### src/rtl/load_store_unit.sv
// load_store_unit: initiator side of a big-endian, byte-addressable data
// memory. One load or store is in flight at a time. Sub-word stores are done
// as read-modify-write because the memory always writes a full word.
// Optional build macro: LSU_MISALIGN_TRAP_EN -- when defined, misaligned
// half/word requests complete with resp_err and no memory access; when
// undefined they are silently aligned down to their natural boundary.
//
// Handshake: a request transfers on the posedge where req_valid && req_ready;
// req_ready is high only in IDLE, and the req_* fields are sampled only on
// that edge. resp_valid is a one-cycle completion pulse with no back-pressure;
// resp_rdata/resp_err are meaningful only while it is high.
module load_store_unit #(
  parameter int unsigned MEM_BYTES = 128
) (
  input  logic        clk,
  input  logic        rst_n,
  input  logic        req_valid,
  output logic        req_ready,
  input  logic        req_store,
  input  logic [1:0]  req_size,
  input  logic        req_unsigned,
  input  logic [31:0] req_addr,
  input  logic [31:0] req_wdata,
  output logic        resp_valid,
  output logic [31:0] resp_rdata,
  output logic        resp_err,
  output logic [31:0] mem_addr,
  output logic [31:0] mem_wdata,
  output logic        mem_read,
  output logic        mem_write,
  input  logic [31:0] mem_rdata,
  output logic [2:0]  dbg_state
);

  typedef enum logic [2:0] {
    S_IDLE = 3'd0,
    S_RD   = 3'd1,
    S_CAP  = 3'd2,
    S_WR   = 3'd3,
    S_DONE = 3'd4
  } state_e;

  state_e      state_q,      state_d;
  logic        store_q,      store_d;
  logic [1:0]  size_q,       size_d;
  logic        unsigned_q,   unsigned_d;
  logic [1:0]  off_q,        off_d;
  logic [31:0] wdata_q,      wdata_d;
  logic [31:0] buf_q,        buf_d;
  logic [31:0] mem_addr_q,   mem_addr_d;
  logic [31:0] mem_wdata_q,  mem_wdata_d;
  logic        mem_read_q,   mem_read_d;
  logic        mem_write_q,  mem_write_d;
  logic        resp_valid_q, resp_valid_d;
  logic [31:0] resp_rdata_q, resp_rdata_d;
  logic        resp_err_q,   resp_err_d;
  logic        req_ready_q,  req_ready_d;

  logic        accept;
  logic [1:0]  req_off;
  logic [31:0] req_waddr;
  logic [1:0]  eff_off;
  logic        req_err;

  // Pull the addressed byte/half out of a big-endian word and extend it.
  function automatic logic [31:0] extract_lane(input logic [31:0] word,
                                               input logic [1:0]  size,
                                               input logic [1:0]  off,
                                               input logic        zext);
    logic [7:0]  b;
    logic [15:0] h;
    logic [31:0] r;
    case (off)
      2'd0:    b = word[31:24];
      2'd1:    b = word[23:16];
      2'd2:    b = word[15:8];
      default: b = word[7:0];
    endcase
    h = off[1] ? word[15:0] : word[31:16];
    case (size)
      2'b00:   r = zext ? {24'h0, b} : {{24{b[7]}}, b};
      2'b01:   r = zext ? {16'h0, h} : {{16{h[15]}}, h};
      default: r = word;
    endcase
    return r;
  endfunction

  // Replace the addressed lanes of a big-endian word with right-justified data.
  function automatic logic [31:0] merge_lane(input logic [31:0] word,
                                             input logic [31:0] data,
                                             input logic [1:0]  size,
                                             input logic [1:0]  off);
    logic [31:0] r;
    r = word;
    case (size)
      2'b00: begin
        case (off)
          2'd0:    r[31:24] = data[7:0];
          2'd1:    r[23:16] = data[7:0];
          2'd2:    r[15:8]  = data[7:0];
          default: r[7:0]   = data[7:0];
        endcase
      end
      2'b01: begin
        if (off[1]) r[15:0]  = data[15:0];
        else        r[31:16] = data[15:0];
      end
      default: r = data;
    endcase
    return r;
  endfunction

  // Decode the incoming request: word address, effective lane offset, error.
  always_comb begin
    accept    = req_valid && req_ready_q;
    req_off   = req_addr[1:0];
    req_waddr = {req_addr[31:2], 2'b00};
    // Halves align down to the nearest even lane pair, words to lane 0.
    case (req_size)
      2'b00:   eff_off = req_off;
      2'b01:   eff_off = {req_off[1], 1'b0};
      default: eff_off = 2'b00;
    endcase
    req_err = (req_size == 2'b11) || (req_waddr >= MEM_BYTES);
`ifdef LSU_MISALIGN_TRAP_EN
    if ((req_size == 2'b01) && req_off[0]) req_err = 1'b1;
    if ((req_size == 2'b10) && (req_off != 2'b00)) req_err = 1'b1;
`endif
  end

  // Next-state and next-output logic; every output is registered.
  always_comb begin
    state_d      = state_q;
    store_d      = store_q;
    size_d       = size_q;
    unsigned_d   = unsigned_q;
    off_d        = off_q;
    wdata_d      = wdata_q;
    buf_d        = buf_q;
    mem_addr_d   = mem_addr_q;
    mem_wdata_d  = mem_wdata_q;
    mem_read_d   = 1'b0;
    mem_write_d  = 1'b0;
    resp_valid_d = 1'b0;
    resp_rdata_d = 32'h0;
    resp_err_d   = 1'b0;
    req_ready_d  = 1'b0;

    case (state_q)
      S_IDLE: begin
        req_ready_d = 1'b1;
        if (accept) begin
          req_ready_d = 1'b0;
          store_d     = req_store;
          size_d      = req_size;
          unsigned_d  = req_unsigned;
          off_d       = eff_off;
          wdata_d     = req_wdata;
          mem_addr_d  = req_waddr;
          if (req_err) begin
            state_d      = S_DONE;
            resp_valid_d = 1'b1;
            resp_err_d   = 1'b1;
          end else if (req_store && (req_size == 2'b10)) begin
            // Full-word store needs no read.
            state_d     = S_WR;
            mem_write_d = 1'b1;
            mem_wdata_d = req_wdata;
          end else begin
            state_d    = S_RD;
            mem_read_d = 1'b1;
          end
        end
      end

      S_RD: begin
        state_d = S_CAP;
      end

      S_CAP: begin
        // mem_rdata has been updated by the read strobe; take it now.
        buf_d = mem_rdata;
        if (store_q) begin
          state_d     = S_WR;
          mem_write_d = 1'b1;
          mem_wdata_d = merge_lane(mem_rdata, wdata_q, size_q, off_q);
        end else begin
          state_d      = S_DONE;
          resp_valid_d = 1'b1;
          resp_rdata_d = extract_lane(mem_rdata, size_q, off_q, unsigned_q);
        end
      end

      S_WR: begin
        state_d      = S_DONE;
        resp_valid_d = 1'b1;
      end

      S_DONE: begin
        state_d     = S_IDLE;
        req_ready_d = 1'b1;
      end

      default: begin
        state_d     = S_IDLE;
        req_ready_d = 1'b1;
      end
    endcase
  end

  // State and output registers; reset aborts any transaction in flight.
  always_ff @(posedge clk or negedge rst_n) begin
    if (!rst_n) begin
      state_q      <= S_IDLE;
      store_q      <= 1'b0;
      size_q       <= 2'b00;
      unsigned_q   <= 1'b0;
      off_q        <= 2'b00;
      wdata_q      <= 32'h0;
      buf_q        <= 32'h0;
      mem_addr_q   <= 32'h0;
      mem_wdata_q  <= 32'h0;
      mem_read_q   <= 1'b0;
      mem_write_q  <= 1'b0;
      resp_valid_q <= 1'b0;
      resp_rdata_q <= 32'h0;
      resp_err_q   <= 1'b0;
      req_ready_q  <= 1'b1;
    end else begin
      state_q      <= state_d;
      store_q      <= store_d;
      size_q       <= size_d;
      unsigned_q   <= unsigned_d;
      off_q        <= off_d;
      wdata_q      <= wdata_d;
      buf_q        <= buf_d;
      mem_addr_q   <= mem_addr_d;
      mem_wdata_q  <= mem_wdata_d;
      mem_read_q   <= mem_read_d;
      mem_write_q  <= mem_write_d;
      resp_valid_q <= resp_valid_d;
      resp_rdata_q <= resp_rdata_d;
      resp_err_q   <= resp_err_d;
      req_ready_q  <= req_ready_d;
    end
  end

  assign req_ready  = req_ready_q;
  assign resp_valid = resp_valid_q;
  assign resp_rdata = resp_rdata_q;
  assign resp_err   = resp_err_q;
  assign mem_addr   = mem_addr_q;
  assign mem_wdata  = mem_wdata_q;
  assign mem_read   = mem_read_q;
  assign mem_write  = mem_write_q;
  assign dbg_state  = state_q;

endmodule

### config.mk
export PLATFORM = ihp-sg13g2
export DESIGN_NAME = load_store_unit
export DESIGN_NICKNAME = d
export VERILOG_FILES = /design/src/rtl/load_store_unit.sv
export SDC_FILE = /design/constraint.sdc
export NUM_CORES = 1
export LEC_CHECK = 0
export BUFFER_PORTS_ARGS = -buffer_cell sg13g2_buf_2
export CAP_MARGIN = 40
export CORE_MARGIN = 20
export CORE_UTILIZATION = 53
export DETAILED_ROUTE_END_ITERATION = 8
export PLACE_DENSITY = 0.92
export SLEW_MARGIN = 25
export SYNTH_ARGS = -nofsm -noshare
export SYNTH_HDL_FRONTEND = slang
export SYNTH_SLANG_ARGS = --single-unit
### constraint.sdc
create_clock -name clk -period 1.25 [get_ports clk]
set_input_delay 0.25 -clock clk [delete_from_list [all_inputs] [get_ports clk]]
set_output_delay 0.25 -clock clk [all_outputs]
set_load 0.05 [all_outputs]
==> metrics, run 1 <==
layout cell share with drive strength beyond 1=0.330; Metal4 Use GR=0.00856; XOR/XNOR Fraction of Synth Area=0; violated checks=fanout limit; maximum level of the CTS H-tree=5; worst-skew pair later-pin latency=0.36 ns; worst path bufs/invs=1; initial antenna violation count=0; Clock Pin Slew Worst Setup and Hold Paths=0.03 ns; largest net degree at the start of global routing=17; Cells after Synth=618; Critical Path AT=1.46 ns; cell chain of the critical path=or2_2 > a21o_1 > buf_1 > nor3_1 > nor3_1 > mux2_2; final setup violation count=0; TNS Setup=0 ns; complex-gate fraction of the synthesized area=0.113; Routed WL per cell=33.3 um; fin nets=1,052; Iteration-0 DRC Markers=448; total grt overflow=0; unrepaired setup endpoints after global routing=true; simple-gate area share of the yosys netlist=0.0980; CP Data Required Time=1.49 ns; crit-path max cell delay=0.23 ns; minimum clock period=1.22 ns; Max-Cap Viols=0; Max Fclk=821 MHz; WS Path Type=reg -> reg; Synth Register Bits=140; DP HPWL=24,700 um; Synth warnings=1; Post-Syn Area=12,400 um^2; class of the worst hold path=in -> reg; Placed Cells=896; Well Taps=0; Leakage=528 nW; CTS tree=done; Yosys top cell area share=0.552; gr busiest metal=Metal2; sequential share of the synthesized area=0.552; die footprint=37,300 um^2; Crit Path Max Fanout=8; Worst Setup Start Kind=flip-flop; Area growth syn-to-layout=33.4%; antenna diode count=0; Layout Skew=0.00503 ns; Most common cell on crit path=nor3_1; post-synthesis mux area share=0.179; DR DRC count=0; Final period util=0.974; site row count=39; Placeable Area=22,500 um^2; Power, Total=14.7 mW; Port-buffer cells=204; Netlist cell types=30; GRT Util Overall=0.112; Synth Flop Type=dfrbpq_1; Metal3 Track Usage GR=0.177; final instance area=16,600 um^2; Initial Util=0.553; first-pass GRT wire length=46,400 um; slew margin rel.=0.879; max-fanout violation count=1; fin cells=959; slowest cell on the critical path=dfrbpq_1; WL final=31,900 um; Die W=193 um; clk sinks=140; post-route ant nets=0; pre-CTS worst setup slack=-0.0485 ns; Pre-Repair DR Iteration Count=5; setup ws final=0.0327 ns; grt Metal2 use=0.275; CTS Buf Count=49; outcome=finished, violations left; GP Congestion=0.609; Die Span Y=193 um; Via-to-Cell Ratio=6.49; top post-synthesis cells by area=dfrbpq_1 (55%), mux2_1 (17%), a22oi_1 (4.8%), a21oi_1 (2.8%), a221oi_1 (2.8%); Hold-fix buffers, CTS=0; via count=6,221; vias in the first global route=6,193; VDD IR-drop max=20,400 uV; pwr dens=884 nW/um^2; post-synth top area cell=dfrbpq_1; Crit. End Element=flip-flop; max-slew violations=0; Worst Max-Slew Pin Slew=0.304 ns; largest family of logic cells by synthesized area=multiplexers; CTS max path bufs=3; # IOs=207; delay-heaviest family, CP=simple AND/OR/NAND/NOR gates; root buffer cell=buf_8; placed instance area=15,000 um^2; final hold vios=0; mean post-synth cell area=20.1 um^2
## power breakdown
part	total (mW)	internal, mW	switching (mW)
clock network	5.41	3.82	1.60
registers	6.96	6.68	0.278
logic	2.30	0.990	1.31
total	14.7	11.5	3.19
## cell type report
cell class | count | area [um^2]
flip-flops and latches | 140 | 6860
fillers | 870 | 5910
multi-input cells | 388 | 4860
repair buffers | 331 | 3080
clock buffers | 49 | 1500
inverters | 37 | 201
clock inverters | 12 | 65.3
tie cells | 2 | 14.5
## layout by cell type (no fill, tap or decap), types with 24 or more instances in the layout
| cell type | n |
|---|---|
| a221oi_1 | 24 |
| inv_1 | 49 |
| a22oi_1 | 55 |
| dfrbpq_1 | 138 |
| mux2_1 | 118 |
| buf_1 | 81 |
| a21oi_1 | 38 |
| nor3_1 | 26 |
| nand2_1 | 45 |
| buf_8 | 44 |
| buf_2 | 227 |
## cells by family (layout without fill, tap and decap cells)
kind of cell	count (synthesis)	count (layout)
muxes	122	122
buffers and inverters	89	429
AOI/OAI and AO/OA	128	128
and+or+nand+nor	138	138
other	1	2
DFF	140	140
## worst register-to-register path: stages (launching register included)
cell and delay [ns]:
dfrbpq_1 0.23, or2_2 0.21, a21o_1 0.16, buf_1 0.14
nor3_1 0.14, nor3_1 0.08, mux2_2 0.14
## cell usage after synthesis, drive strengths merged, types with 12 or more instances
master  instances
a21oi          40
a221oi         24
a22oi          55
buf            52
dfrbpq        140
inv            37
mux2          122
nand2          45
nand2b         12
nor2           17
nor2b          15
nor3           27
## repair_timing
action,4_1_cts,5_1_grt
setup buffers,0,2
endpoints found under the hold margin,0,0
gates resized for setup,0,14
setup endpoints to repair,0,34
## per-stage QoR
stage / utilization / hold WS, ns
floorplan: - / 0.299
global placement: 0.665 / 0.308
detailed placement: 0.665 / 0.310
CTS: 0.735 / 0.0652
global route: 0.737 / 0.0540
finish: 0.737 / 0.0740
## state kept, by name, indices dropped and copies added, names as in the netlist, 2 cells and up
| signal | count |
|---|---|
| resp_rdata | 32 |
| dbg_state | 3 |
| off_q | 2 |
| mem_wdata | 32 |
| mem_addr | 30 |
| wdata_q | 32 |
| size_q | 2 |
## metal layers
metal / vias up / wire [um]
Metal5: - / 17
Metal4: 6 / 2390
Metal3: 361 / 14300
Metal2: 2857 / 15200
Metal1: 2997 / -
## path summary, 6_finish.rpt
check                               from        endpoint  slack, ns  cells after the start
max in group asynchronous          rst_n     wdata_q[17]       0.55                      4
min                          req_addr[1]        off_q[1]       0.07                      3
max                            size_q[0]    mem_wdata[1]       0.03                      6
min reg2reg                mem_wdata[18]   mem_wdata[18]       0.31                      1
max reg2reg                    size_q[0]    mem_wdata[1]       0.03                      6
min in group asynchronous          rst_n  resp_rdata[25]       0.26                      2
No activity file was read; power rests on OpenSTA's default activity.
==> inputs of run 2 (changes only) <==
--- a/config.mk
+++ b/config.mk
@@ -10,6 +10,7 @@
 export CORE_MARGIN = 20
 export CORE_UTILIZATION = 53
 export DETAILED_ROUTE_END_ITERATION = 8
+export GPL_TIMING_DRIVEN = 0
 export PLACE_DENSITY = 0.92
 export SLEW_MARGIN = 25
 export SYNTH_ARGS = -nofsm -noshare
==> metrics, run 2 (synthesis results as in run 1) <==
outcome=finished, violations left; violated checks=fanout limit, setup timing; Critical Path AT=1.64 ns; pwr dens=881 nW/um^2; Max Fclk=723 MHz; largest net degree at the start of global routing=17; setup ws final=-0.134 ns; post-route ant nets=0; final hold vios=0; WL final=39,700 um; Final period util=1.11; root buffer cell=buf_8; CTS Buf Count=49; GRT Util Overall=0.127; layout cell share with drive strength beyond 1=0.393; Die Span Y=193 um; via count=6,961; Leakage=511 nW; Crit. End Element=flip-flop; most frequent cells in the layout=buf_2 (234), dfrbpq_1 (133), mux2_1 (117); pre-CTS worst setup slack=-0.475 ns; GP Congestion=0.619; Via-to-Cell Ratio=7.12; VDD IR-drop max=28,000 uV; fin nets=1,071; fin cells=978; Layout Skew=0.0140 ns; final setup violation count=37; unrepaired setup endpoints after global routing=true; # IOs=207; Pre-Repair DR Iteration Count=5; Iteration-0 DRC Markers=755; Worst Max-Slew Pin Slew=0.352 ns; Routed WL per cell=40.6 um; die footprint=37,300 um^2; Power, Total=15.3 mW; Area growth syn-to-layout=39.7%; Well Taps=0; Crit Path Max Fanout=6; max-fanout violation count=1; Worst R2R Setup Slack=-0.13 ns; maximum level of the CTS H-tree=5; max-slew violations=0; vias in the first global route=6,619; first-pass GRT wire length=51,500 um; Fin Hold WS=0.0704 ns; Worst Setup Start Kind=flip-flop; most common cell after layout, fill and taps aside=buf_2; class of the worst hold path=in -> reg; DP HPWL=25,800 um; clk sinks=140; TNS Setup=-1.17 ns; Placeable Area=22,500 um^2; Die W=193 um; worst-skew pair later-pin latency=0.38 ns; Placed Cells=887; CTS tree=done; initial antenna violation count=0; antenna diode count=0; total grt overflow=0; WS Path Type=reg -> reg; fill count=772; site row count=39; placed instance area=14,800 um^2; slew margin rel.=0.860; CP Data Required Time=1.50 ns; CTS max path bufs=3; DR DRC count=0; Max-Cap Viols=0; Port-buffer cells=204; final instance area=17,400 um^2; Initial Util=0.553; Clock Pin Slew Worst Setup and Hold Paths=0.03 ns; Final Core Density=0.772; minimum clock period=1.38 ns
run 2: cell count changes in the layout (fill, tap and decap cells not counted), moves of 5 or more:
cell      delta
dfrbpq_2     +5
nor3_2       +8
a21oi_1     -15
dfrbpq_1     -5
buf_1       -14
nor3_1       -8
buf_2        +7
buf_8       +23
a21oi_2     +15
run 2: routing by layer:
metal	vias to the layer above	GRT usage	routed length, um	part of all wire
Metal1	3049	-	-	-
Metal2	3237	0.307	17300	0.43
Metal3	623	0.196	16400	0.41
Metal4	52	0.0189	5570	0.14
Metal5	-	0	453	0.011
run 2: final cells by class:
cell class                      instances  area (um^2)  area share
Inverter                               37          201      0.0116
Timing Repair Buffer                  306         3100       0.178
Clock buffer                           49         1500      0.0866
Tie cell                                2         14.5    0.000836
Buffer                                 44          590      0.0339
Multi-Input combinational cell        388         5030       0.289
Sequential cell                       140         6870       0.396
Clock inverter                         12         65.3     0.00376
run 2: where the power goes:
group	switching [mW]	internal (mW)	total (mW)
clock network	1.71	3.82	5.53
registers	0.304	6.68	6.99
logic	1.56	1.24	2.80
total	3.56	11.7	15.3
run 2: worst paths after layout:
check / endpoint / start / cells past startpoint
max: mem_wdata[13] / size_q[0] / 9
min: mem_addr[6] / req_addr[6] / 2
max reg2reg: mem_wdata[13] / size_q[0] / 9
min reg2reg: req_ready / dbg_state[2] / 1
max in group asynchronous: mem_addr[17] / rst_n / 5
min in group asynchronous: resp_rdata[6] / rst_n / 2
run 2: what timing repair did:
action	CTS	global route
hold endpoints to repair	0	0
hold buffers	0	0
pin swaps	12	25
endpoints found under the setup margin	104	94
setup buffers	12	26
gates resized for setup	79	75
run 2: worst max-delay path: stages, from the launching register on:
cell and delay [ns]:
dfrbpq_2 0.20, buf_8 0.09, buf_16 0.07, nand2b_2 0.10, buf_2 0.09, a21oi_2 0.11
buf_1 0.11, a221oi_1 0.21, a22oi_1 0.15, mux2_1 0.15
==> inputs of run 3 (changes only) <==
==> constraint.sdc (replaced) <==
create_clock -name clk -period 1.25 [get_ports clk]
set_input_delay 0.125 -clock clk [delete_from_list [all_inputs] [get_ports clk]]
set_output_delay 0.125 -clock clk [all_outputs]
set_load 0.05 [all_outputs]
==> metrics, run 3 (synthesis results as in run 1) <==
switch share=0.243; vias in the first global route=7,135; largest net degree at the start of global routing=17; antenna diode count=0; NetSw=3.83 mW; DP HPWL=25,800 um; CP Data Required Time=1.50 ns; Metal3 wire len=18,000 um; Final period util=1.11; minimum clock period=1.38 ns; Iteration-0 DRC Markers=963; WS Path Type=reg -> reg; fill count=556; Port-buffer cells=204; critical path depth=9; Routed WL per cell=43.8 um; multi-input logic area=5090 um^2; slew margin rel.=0.824; final hold vios=0; Power, Total=15.8 mW; cell chain of the critical path=buf_8 > buf_16 > nand2b_2 > buf_2 > a21oi_2 > buf_2 > a221oi_1 > a22oi_1 > mux2_1; clk sinks=140; fin nets=1,165; slowest cell on the critical path=a221oi_1; setup ws final=-0.133 ns; Gate power share=0.197; Crit Path Max Fanout=6; worst path bufs/invs=4; max-fanout violation count=1; Die Span Y=193 um; Placeable Area=22,500 um^2; worst-skew pair later-pin latency=0.38 ns; Crit. End Element=flip-flop; Critical Path AT=1.63 ns; Placed Cells=887; Pre-Repair DR Iteration Count=5; Max Fclk=723 MHz; # IOs=207; Min-Delay Path Depth=5; pwr dens=817 nW/um^2; routed wl Metal4=7550 um; VDD IR-drop max=13,600 uV; fin cells=1,072; crit-path max cell delay=0.21 ns; Initial Util=0.553; CTS tree=done; P_int=11.9 mW; Worst Max-Slew Pin Slew=0.441 ns; Die W=193 um; final setup violation count=55; post-route ant nets=0; Clock power frac=0.359; Clock Pin Slew Worst Setup and Hold Paths=0.03 ns; CTS max path bufs=3; unrepaired setup endpoints after global routing=true; cells on worst reg2reg path=9; DR DRC count=0; CTS Buf Count=49; delay-heaviest family, CP=compound AO/OA/AOI/OAI gates; layout cell share with drive strength beyond 1=0.371; Layout Skew=0.0133 ns; first-pass GRT wire length=57,500 um; max-slew violations=0; die footprint=37,300 um^2; sequential share of power=0.445; final instance area=19,300 um^2; Worst Setup Start Kind=flip-flop; site row count=39; Sequential cell area=6870 um^2; class of the worst hold path=in -> reg; Most common cell on crit path=buf_2; outcome=finished, violations left; maximum level of the CTS H-tree=5; Area growth syn-to-layout=55.0%; WL final=46,900 um; Max-Cap Viols=0; Leakage=451 nW; placed instance area=14,800 um^2; Via-to-Cell Ratio=7.29; Well Taps=0; wire length on Metal2=21,100 um; via count=7,819; total grt overflow=0; most frequent cells in the layout=buf_2 (226), dfrbpq_1 (135), mux2_1 (118); initial antenna violation count=0; uppermost layer routed=Metal5; most common cell after layout, fill and taps aside=buf_2; root buffer cell=buf_8; GRT Util Overall=0.141; violated checks=fanout limit, setup timing; GP Congestion=0.619
run 3: layer usage:
layer,global-route usage,vias up
Metal3,0.204,846
Metal5,0,-
Metal4,0.0271,49
Metal1,-,3245
Metal2,0.352,3679
run 3: layout make-up:
class / instances / area share
tie: 2 / 0.000753
inverter: 37 / 0.0104
clock buffer: 49 / 0.0780
multi-input combinational: 388 / 0.264
timing repair buffer: 401 / 0.249
sequential: 140 / 0.356
clock inverter: 12 / 0.00339
buffer: 43 / 0.0375
run 3: final timing paths:
path                         startpoint  slack (ns)            end
min reg2reg                dbg_state[2]        0.31      req_ready
min in group asynchronous         rst_n        0.14  resp_rdata[6]
max reg2reg                   size_q[0]       -0.13  mem_wdata[15]
min                           req_store        0.04   dbg_state[1]
max in group asynchronous         rst_n        0.40   mem_addr[22]
max                           size_q[0]       -0.13  mem_wdata[15]
run 3: through the flow:
step / hold WS, ns / worst slack (ns) / setup TNS (ns) / utilization
after floorplan: 0.222 / 0.0587 / 0 / -
after global placement: 0.299 / -0.803 / -107.80 / 0.635
after detailed placement: 0.309 / -0.475 / -27.92 / 0.656
after CTS: 0.000430 / 0.00103 / 0 / 0.808
after global routing: 0.0246 / -0.164 / -4.16 / 0.857
final: 0.0376 / -0.133 / -2.93 / 0.857
run 3: worst register-to-register path: stages (launching register included):
cell and delay (ns):
dfrbpq_2 0.20, buf_8 0.08, buf_16 0.07, nand2b_2 0.10
buf_2 0.09, a21oi_2 0.10, buf_2 0.11, a221oi_1 0.21
a22oi_1 0.16, mux2_1 0.15
run 3: power groups by stage:
stage / registers [mW] / logic (mW) / clock network [mW]
after detailed placement: 6.97 / 2.22 / 0
after CTS: 6.94 / 2.56 / 5.49
after global placement: 6.99 / 2.08 / 0
after floorplan: 7.25 / 1.10 / 0
after global routing: 7.02 / 3.20 / 5.85
final: 7.01 / 3.10 / 5.65
run 3: repair_timing:
item | 4_1_cts | 5_1_grt
setup buffers | 11 | 28
pin swaps | 11 | 41
setup endpoints to repair | 104 | 90
gates resized for setup | 79 | 105
hold buffers | 90 | 4
endpoints found under the hold margin | 90 | 4
